File: config.mk
export PLATFORM = asap7
export DESIGN_NAME = register_dump_sequencer
export DESIGN_NICKNAME = d
export VERILOG_FILES = /design/src/rtl/debug_unit_defs.sv /design/src/rtl/register_dump_sequencer.sv
export SDC_FILE = /design/constraint.sdc
export NUM_CORES = 1
export LEC_CHECK = 0
export ABC_AREA = 1
export BUFFER_PORTS_ARGS = -buffer_cell BUFx2_ASAP7_75t_R
export CELL_PAD_IN_SITES_DETAIL_PLACEMENT = 1
export CELL_PAD_IN_SITES_GLOBAL_PLACEMENT = 1
export CORE_MARGIN = 1.5
export CORE_UTILIZATION = 47
export CORNER = TC
export CTS_CLUSTER_SIZE = 24
export DETAILED_ROUTE_END_ITERATION = 10
export PLACE_DENSITY = 0.93
export SLEW_MARGIN = 20
export SYNTH_ARGS = -nofsm -noshare
export SYNTH_HDL_FRONTEND = slang
export SYNTH_SLANG_ARGS = --single-unit
File: constraint.sdc
# times in ps, capacitances in fF
create_clock -name i_clock -period 700 [get_ports i_clock]
set_input_delay 210 -clock i_clock [delete_from_list [all_inputs] [get_ports i_clock]]
set_output_delay 210 -clock i_clock [all_outputs]
set_load 0.5 [all_outputs]
File: src/rtl/debug_unit_defs.sv
// Shared debug-unit definitions: dump FSM state encodings,
// UART byte width and checksum seed.
package debug_unit_defs;

  localparam int         UART_BYTE_W   = 8;
  localparam logic [7:0] CHECKSUM_INIT = 8'h00;

  typedef enum logic [2:0] {
    ST_IDLE    = 3'd0,
    ST_WAIT_RD = 3'd1,
    ST_CAPTURE = 3'd2,
    ST_SEND    = 3'd3,
    ST_CHKSUM  = 3'd4,
    ST_FINISH  = 3'd5
  } dump_state_t;

endpackage

File: src/rtl/register_dump_sequencer.sv
// Walks the register file over the debug read port and streams each
// register MSB-first to UART TX. Option: REG_DUMP_CHECKSUM_EN (XOR byte).
module register_dump_sequencer
  import debug_unit_defs::*;
#(
  parameter int CANTIDAD_REGISTROS              = 32,
  parameter int CANTIDAD_BITS_REGISTROS         = 32,
  parameter int CANTIDAD_BITS_ADDRESS_REGISTROS = 5,
  parameter int READ_LATENCY                    = 1
) (
  input  logic                                       i_clock,
  input  logic                                       i_reset,
  input  logic                                       i_start,
  output logic [CANTIDAD_BITS_ADDRESS_REGISTROS-1:0] o_reg_addr,
  input  logic [CANTIDAD_BITS_REGISTROS-1:0]         i_reg_data,
  output logic [7:0]                                 o_tx_data,
  output logic                                       o_tx_valid,
  input  logic                                       i_tx_ready,
  output logic                                       o_stall,
  output logic                                       o_busy,
  output logic                                       o_done
);

  localparam int AW = CANTIDAD_BITS_ADDRESS_REGISTROS;
  localparam int DW = CANTIDAD_BITS_REGISTROS;
  localparam int NB = DW / UART_BYTE_W;
  localparam int BW = (NB > 1) ? $clog2(NB) : 1;
  localparam int LW = (READ_LATENCY > 1) ? $clog2(READ_LATENCY) : 1;

  localparam logic [AW-1:0] LAST_ADDR = AW'(CANTIDAD_REGISTROS - 1);
  localparam logic [BW-1:0] LAST_BYTE = BW'(NB - 1);
  localparam logic [LW-1:0] LAST_LAT  = LW'(READ_LATENCY - 1);

  dump_state_t   state_q, state_n;
  logic [AW-1:0] addr_q;
  logic [BW-1:0] byte_cnt_q;
  logic [LW-1:0] lat_cnt_q;
  logic [DW-1:0] shift_q;
  logic [7:0]    tx_byte;
  logic          last_byte;
  logic          last_reg;
  logic          accept;

`ifdef REG_DUMP_CHECKSUM_EN
  logic [7:0]    chk_q;
`endif

  assign tx_byte    = shift_q[DW-1 -: 8];
  assign last_byte  = (byte_cnt_q == LAST_BYTE);
  assign last_reg   = (addr_q == LAST_ADDR);
  assign accept     = (state_q == ST_SEND) && i_tx_ready;
  assign o_reg_addr = addr_q;

  // State register; synchronous reset aborts any dump in progress.
  always_ff @(posedge i_clock) begin
    if (i_reset) state_q <= ST_IDLE;
    else         state_q <= state_n;
  end

  // Next state and Moore-style outputs decoded from the current state.
  always_comb begin
    state_n    = state_q;
    o_tx_valid = 1'b0;
    o_tx_data  = 8'h00;
    o_done     = 1'b0;
    o_busy     = (state_q != ST_IDLE);
    o_stall    = (state_q != ST_IDLE);
    unique case (state_q)
      ST_IDLE: begin
        if (i_start) state_n = ST_WAIT_RD;
      end
      ST_WAIT_RD: begin
        if (lat_cnt_q == LAST_LAT) state_n = ST_CAPTURE;
      end
      ST_CAPTURE: begin
        state_n = ST_SEND;
      end
      ST_SEND: begin
        o_tx_valid = 1'b1;
        o_tx_data  = tx_byte;
        if (i_tx_ready && last_byte) begin
          if (!last_reg)
            state_n = ST_WAIT_RD;
          else
`ifdef REG_DUMP_CHECKSUM_EN
            state_n = ST_CHKSUM;
`else
            state_n = ST_FINISH;
`endif
        end
      end
`ifdef REG_DUMP_CHECKSUM_EN
      ST_CHKSUM: begin
        o_tx_valid = 1'b1;
        o_tx_data  = chk_q;
        if (i_tx_ready) state_n = ST_FINISH;
      end
`endif
      ST_FINISH: begin
        o_done  = 1'b1;
        state_n = ST_IDLE;
      end
      default: begin
        state_n = ST_IDLE;
      end
    endcase
  end

  // Address, latency and byte counters plus the output shift register.
  always_ff @(posedge i_clock) begin
    if (i_reset) begin
      addr_q     <= '0;
      byte_cnt_q <= '0;
      lat_cnt_q  <= '0;
      shift_q    <= '0;
    end else begin
      unique case (state_q)
        ST_IDLE: begin
          if (i_start) begin
            addr_q    <= '0;
            lat_cnt_q <= '0;
          end
        end
        ST_WAIT_RD: begin
          if (lat_cnt_q == LAST_LAT) lat_cnt_q <= '0;
          else                       lat_cnt_q <= lat_cnt_q + 1'b1;
        end
        ST_CAPTURE: begin
          shift_q    <= i_reg_data;
          byte_cnt_q <= '0;
        end
        ST_SEND: begin
          if (accept) begin
            shift_q    <= shift_q << UART_BYTE_W;
            byte_cnt_q <= byte_cnt_q + 1'b1;
            if (last_byte && !last_reg) addr_q <= addr_q + 1'b1;
          end
        end
        default: begin
        end
      endcase
    end
  end

`ifdef REG_DUMP_CHECKSUM_EN
  // Running XOR of every data byte accepted since the dump started.
  always_ff @(posedge i_clock) begin
    if (i_reset)
      chk_q <= CHECKSUM_INIT;
    else if (state_q == ST_IDLE && i_start)
      chk_q <= CHECKSUM_INIT;
    else if (accept)
      chk_q <= chk_q ^ tx_byte;
  end
`endif

endmodule
==> results of run 1 <==
cell families (layout without fill, tap and decap cells):
kind of cell / after synthesis / after routing / share of synthesized area, %
simple gates: 79 / 79 / 21.9
flops: 42 / 42 / 35.5
xor+xnor: 1 / 1 / 0.465
buf+inv: 36 / 77 / 10.6
compound gates: 103 / 103 / 31.5
worst max path at each step:
stage,start,end,slack [ps],cells past startpoint
3_3_place_gp,state_q[0],o_tx_valid,252,4
6_report,state_q[0],o_tx_valid,183,4
2_1_floorplan,state_q[1],o_tx_data[0],293,5
5_1_grt,state_q[0],o_tx_valid,163,4
4_1_cts,state_q[0],o_tx_valid,179,4
3_5_place_dp,state_q[0],o_tx_valid,247,4
stage by stage:
stage	instances	hold WS [ps]	power [mW]	setup slack, ps	cell area, um2
after global routing	364	60.9	0.180	163	38.3
after floorplan	261	57.7	0.136	293	34.5
after global placement	356	59.3	0.135	252	37.4
final	364	58.1	0.174	183	38.3
after detailed placement	356	60.9	0.135	247	37.4
after CTS	364	59.1	0.176	179	38.3
layout make-up:
class                   instances  area, um2  share of cell area (%)
clock inverters                 1     0.0729                   0.191
multi-input cells             183       18.6                    48.6
well taps                      62       1.81                    4.73
clock buffers                   7      0.773                    2.02
inverters                      15      0.816                    2.13
flip-flops and latches         42       12.2                    32.0
repair buffers                 54       3.97                    10.4
power by group through the flow:
stage	Clock (mW)	Combinational, mW	Sequential, mW
after floorplan	0	0.0435	0.0923
after global placement	0	0.0412	0.0933
after detailed placement	0	0.0418	0.0935
after CTS	0.0436	0.0418	0.0901
after global routing	0.0456	0.0438	0.0906
final	0.0429	0.0414	0.0900
registers in the layout, indices dropped and copies added, names as in the netlist:
register    flops
byte_cnt_q      2
state_q         3
o_reg_addr      5
shift_q        32
metal layers:
metal,up-vias,share of wire [%],global-route usage (%),wire (um)
M7,-,0,0,0
M6,0,0,0,0
M5,0,6.2,2.50,36
M4,26,7.4,2.36,43
M3,91,44,9.71,258
M2,1184,42,11.7,242
M1,954,-,-,-
layout by cell type (no fill, tap or decap):
| cell | n |
|---|---|
| NAND2x2 | 1 |
| XNOR2x2 | 1 |
| NOR2x2 | 1 |
| BUFx2 | 57 |
| NOR2x1 | 48 |
| OR3x1 | 2 |
| INVx2 | 1 |
| AOI221x1 | 1 |
| INVx3 | 1 |
| AOI21x1 | 34 |
| NAND3x1 | 7 |
| INVx8 | 1 |
| OA21x2 | 33 |
| NAND2x1 | 8 |
| AO21x1 | 27 |
| AND4x1 | 1 |
| INVx4 | 1 |
| AOI22x1 | 1 |
| DFFHQNx1 | 42 |
| BUFx3 | 2 |
| BUFx10 | 2 |
| AND3x1 | 11 |
| INVx1 | 12 |
| OAI21x1 | 7 |
==> results.md, run 1 <==
* Sw Share at 30.3%
* Unrepaired setup endpoints after global routing: no
* Primary FF master, synth: DFFHQNx1
* Register bit total from synthesis at 42
* Clock sink total at 42
* Vias at 2255
* Core Region at 71.4 um2
* Dominant cells by area after synthesis: DFFHQNx1 (36%), NOR2x1 (12%), AOI21x1 (12%)
* Mapped cell area at 34.5 um2
* Seq/Total Area, Yosys at 35.5%
* Number of port buffers at 52
* Critical Path RT at 490 ps
* Max incr delay on CP at 99 ps
* F_max at 1930 MHz
* Die H at 11.6 um
* Post-CTS setup buffer count at 0
* Final Max Tran Viols at 0
* Kind of critical path: register to output pin
* Die area at 134 um2
* Leak pwr at 31.6 nW
* Post-DP HPWL at 456 um
* DRC violations left at 0
* Post-Route WL at 580 um
* WL/cell at 1.59 um
* CTS Buffer Depth at 2
* Finished Core Util at 53.6%
* Max Cap Viol at 0
* Crit Reg-Reg Endpoint: o_reg_addr[1]
* Antenna diode count at 0
* Worst-Margin Slew at 192 ps
* First-pass GRT wire length at 962 um
* Hold Fails Final Rpt at 0
* Syn avg cell area at 0.132 um2
* Ratio of cells with drive above 1 in the final layout at 33.4%
* Synthesized net count at 297
* Comb pwr share at 23.8%
* Hold bufs inserted after CTS at 0
* Fill cells at 518
* CTS buffer count at 5
* Critical path peak fanout at 12
* Synth async-reset ratio at 0%
* Final ANT Viol Nets at 0
* Synth top cells by count: NOR2x1 (48), DFFHQNx1 (42), AOI21x1 (34)
* Endpoints failing setup at 0
* Clock latency on the worst-skew pair at 54 ps
* Syn. warnings at 1
* Reg2Reg Setup Slack at 331 ps
* Register share of total power at 51.6%
* FF-to-FF Start: state_q[0]
* Power per Cell Area at 4560 nW/um2
* 1st-iter DRT viols at 49
* Worst clock skew at 5.39 ps
* Crit start category: register
* Clock root buffer: BUFx2
* Post-Syn Instances at 261
* Slew headroom at 39.8%
* Final RePlAce weighted congestion at 0.513
* Top-area cell type share of the netlist area at 35.5%
* Total congestion overflow at 0
* Power share of the clock group at 24.6%
* Hold_sp: o_reg_addr[4]
* Biggest area consumer among synthesized cells: DFFHQNx1
* Most instantiated library cell after synthesis: NOR2x1
* Post_cts resized at 0
* Worst-case reg-to-reg path depth at 6
* Status: finished clean
* Critical path arrival at 307 ps
* Setup TNS at 0 ps
* Peak supply drop at 0.00107 V
* Synth-to-layout area growth at 11.0%
* Nets at 337
* CP top delay family: flip-flops
* Slowest CP cell: DFFHQNx1
* Worst path bufs/invs at 2
* Top-Level Pins at 53
* Largest net degree at the start of global routing at 49
* Crit end category: output pin
* Clk slew on worst S/H paths at 40 ps
* Synth cell types at 26
* Worst Hold Class: register to register
* Critical Path, Cell by Cell: NOR2x1 -> NAND2x1 -> INVx2 -> BUFx2
* Vias per cell at 6.20
* WHS Path Cells at 1
* Gr usage total at 5.33%
* Die Span X at 11.6 um
* Max H-tree Level at 2
* Vias in the first global route at 2117
* First-pass DRT Iterations at 3
* Worst hold endpoint: o_reg_addr[4]
* Clock period minus worst slack at 517 ps
* NetSw at 52.8 uW
* Cell Rows at 31
* CTS tree: built
* Final period util at 73.9%
* Starting Density at 48.3%
* Pint at 121 uW
No activity file was read; power rests on OpenSTA's default activity.
==> inputs of run 2 (changes only) <==
--- a/config.mk
+++ b/config.mk
@@ -10,11 +10,11 @@
 export CELL_PAD_IN_SITES_DETAIL_PLACEMENT = 1
 export CELL_PAD_IN_SITES_GLOBAL_PLACEMENT = 1
 export CORE_MARGIN = 1.5
-export CORE_UTILIZATION = 47
+export CORE_UTILIZATION = 39
 export CORNER = TC
 export CTS_CLUSTER_SIZE = 24
 export DETAILED_ROUTE_END_ITERATION = 10
-export PLACE_DENSITY = 0.93
+export PLACE_DENSITY = 0.84
 export SLEW_MARGIN = 20
 export SYNTH_ARGS = -nofsm -noshare
 export SYNTH_HDL_FRONTEND = slang
==> constraint.sdc (replaced) <==
# times in ps, capacitances in fF
create_clock -name i_clock -period 440 [get_ports i_clock]
set_input_delay 132 -clock i_clock [delete_from_list [all_inputs] [get_ports i_clock]]
set_output_delay 132 -clock i_clock [all_outputs]
set_load 0.5 [all_outputs]
==> run 2 against run 1 <==
Net effect: combinational power grew 64%; critical path depth is the same; hold slack gained 0.98 ps; critical endpoint unchanged; design area grew 1.8%; utilization shrank 8.2 points; non-clock buffer count grew 2; count of clock-buffer cells in the layout is the same; die area grew 15%.
==> results.md, run 2 (synthesis gave the netlist of run 1 again) <==
* Status: finished clean
* CTS buffer count at 5 (unchanged)
* Sw Share at 29.7% (-0.57 points)
* Placed cell count at 364 (+2.2%)
* Largest net degree at the start of global routing at 49 (unchanged)
* Slew headroom at 63.1% (+23 points)
* M3 wire len at 260 um (+0.78%)
* Core Region at 85.8 um2 (+20%)
* Post-Route WL at 604 um (+4.1%)
* DRC violations left at 0 (unchanged)
* Crit start category: register
* Cell Rows at 34 (+9.7%)
* Peak supply drop at 0.00208 V (+95%)
* CTS Buffer Depth at 2 (unchanged)
* Gr usage total at 4.92% (-0.41 points)
* Biggest register: shift_q
* Critical path peak fanout at 11 (-1)
* Die H at 12.4 um (+7.2%)
* Clock sink total at 42 (unchanged)
* Comb pwr share at 23.0% (-0.8 points)
* Synth-to-layout area growth at 12.9%
* CP top delay family: flip-flops
* Leak pwr at 32.4 nW (+2.5%)
* First-pass GRT wire length at 987 um (+2.6%)
* Die Span X at 12.4 um (+7.2%)
* WL/cell at 1.62 um (+1.9%)
* Most common cell after layout, fill and taps aside: BUFx2
* Vias per cell at 6.05 (-2.4%)
* Max H-tree Level at 2 (unchanged)
* Vias in the first global route at 2143 (+1.2%)
* Register area at 12.2 um2 (unchanged)
* Endpoints failing setup at 0 (unchanged)
* Worst-Margin Slew at 118 ps (-74.5 ps)
* Final ANT Viol Nets at 0 (unchanged)
* 1st-iter DRT viols at 34 (-31%)
* Nets at 339 (+0.59%)
* Hold bufs inserted after CTS at 0 (unchanged)
* Critical path arrival at 271 ps (-36 ps)
* Setup TNS at 0 ps (unchanged)
* Clock latency on the worst-skew pair at 56 ps (+2 ps)
* Vias at 2250 (-0.22%)
* Final design area excluding fillers at 38.9 um2 (+1.8%)
* FF-to-FF Start: state_q[1]
* CTS tree: built
* Crit Reg-Reg Endpoint: o_reg_addr[3]
* Pint at 207 uW (+70%)
* Top-Level Pins at 53 (unchanged)
* Worst clock skew at 6.29 ps (+0.906 ps)
* Fill cells at 585 (+13%)
* DP Area at 37.8 um2 (+0.94%)
* Clock root buffer: BUFx2
* Critical Path RT at 308 ps (-182 ps)
* Worst-case reg-to-reg path depth at 6 (unchanged)
* Post-DP HPWL at 476 um (+4.2%)
* Hold Fails Final Rpt at 0 (unchanged)
* Final Max Tran Viols at 0 (unchanged)
* Register share of total power at 48.2% (-3.4 points)
* WHS Path Cells at 1 (unchanged)
* F_max at 2480 MHz
* Final RePlAce weighted congestion at 0.516 (+0.59%)
* Hold_sp: o_reg_addr[4]
* Ratio of cells with drive above 1 in the final layout at 34.2% (+0.77 points)
* Max incr delay on CP at 88 ps (-11 ps)
* Kind of critical path: register to output pin
* Clk slew on worst S/H paths at 43 ps (+3 ps)
* Worst path bufs/invs at 2 (unchanged)
* M2 Routed Length at 264 um (+9.1%)
* Die area at 154 um2 (+15%)
* Max Cap Viol at 0 (unchanged)
* Area of the multi-input gates at 18.6 um2 (+0.31%)
* Crit end category: output pin
* Non-filler instance count after layout at 372 (+2.2%)
* Commonest cells after routing, fill and taps aside: BUFx2 (57), NOR2x1 (48), DFFHQNx1 (42)
* Antenna diode count at 0 (unchanged)
* Final period util at 91.6%
* M4 wire length at 47 um (+9.3%)
* Max reg flops at 32 (unchanged)
* Unrepaired setup endpoints after global routing: no
* Power share of the clock group at 28.9% (+4.3 points)
* Starting Density at 40.2% (-8.1 points)
* Critical Path, Cell by Cell: NOR2x1 -> NAND2x2 -> INVx2 -> BUFx2
* Slowest CP cell: DFFHQNx1
* First-pass DRT Iterations at 2 (-1)
* Worst hold endpoint: o_reg_addr[4]
* NetSw at 87.6 uW (+66%)
* Total congestion overflow at 0 (unchanged)
* Worst Hold Class: register to register
* Number of port buffers at 52 (unchanged)
* Clock period minus worst slack at 403 ps
* Reg2Reg Setup Slack at 105 ps (-226 ps)
* Power per Cell Area at 7570 nW/um2 (+66%)
[run 2: cell type report]
| class | instances | share of cell area, % |
|---|---|---|
| multi-input combinational | 183 | 47.9 |
| sequential | 42 | 31.5 |
| timing repair buffer | 56 | 10.6 |
| tap | 68 | 5.09 |
| clock buffer | 7 | 2.58 |
| inverter | 15 | 2.10 |
| clock inverter | 1 | 0.262 |
[run 2: per-stage QoR]
| step | worst slack [ps] | total power [mW] | utilization [%] | hold slack [ps] |
|---|---|---|---|---|
| final | 37.1 | 0.295 | 45.4 | 59.1 |
| after global routing | 25.8 | 0.303 | 45.4 | 62.0 |
| after CTS | 9.96 | 0.296 | 45.3 | 59.0 |
| after detailed placement | 79.6 | 0.216 | 44.0 | 60.8 |
| after global placement | 82.5 | 0.215 | 44.0 | 59.9 |
| after floorplan | 111 | 0.216 | - | 57.7 |
[run 2: timing repair]
item | in CTS | in global routing
resized for setup | 0 | 1
setup buffers | 0 | 0
endpoints found under the setup margin | 0 | 1
[run 2: how the worst max path moves through the flow]
stage          startpoint      endpoint  slack [ps]  cells past startpoint
6_report       state_q[1]    o_tx_valid          37                      4
5_1_grt        state_q[1]    o_tx_valid          26                      4
4_1_cts        state_q[1]    o_tx_valid          10                      4
3_5_place_dp   state_q[1]    o_tx_valid          80                      4
2_1_floorplan  state_q[1]  o_tx_data[0]         111                      5
3_3_place_gp   state_q[1]    o_tx_valid          83                      4
[run 2: worst reg2reg max path, stage delays in order, from the launching register on]
cell and delay [ps]:
DFFHQNx1 88, NOR2x1 36, NAND2x2 42, BUFx3 72
OAI21x1 49, NAND3x1 32, AOI21x1 12
[run 2: metal layers]
layer / vias up / GRT usage, % / share of wire, %
M4: 28 / 2.02 / 7.8
M6: 0 / 0 / 0
M5: 0 / 2.16 / 5.1
M1: 958 / - / -
M3: 74 / 8.70 / 43
M7: - / 0 / 0
M2: 1190 / 11.4 / 44
[run 2: power groups by stage]
stage	Clock [mW]	Sequential, mW	Combinational (mW)
after global routing	0.0884	0.143	0.0717
after floorplan	0	0.147	0.0692
after CTS	0.0858	0.142	0.0683
after detailed placement	0	0.148	0.0682
after global placement	0	0.147	0.0674
final	0.0851	0.142	0.0677
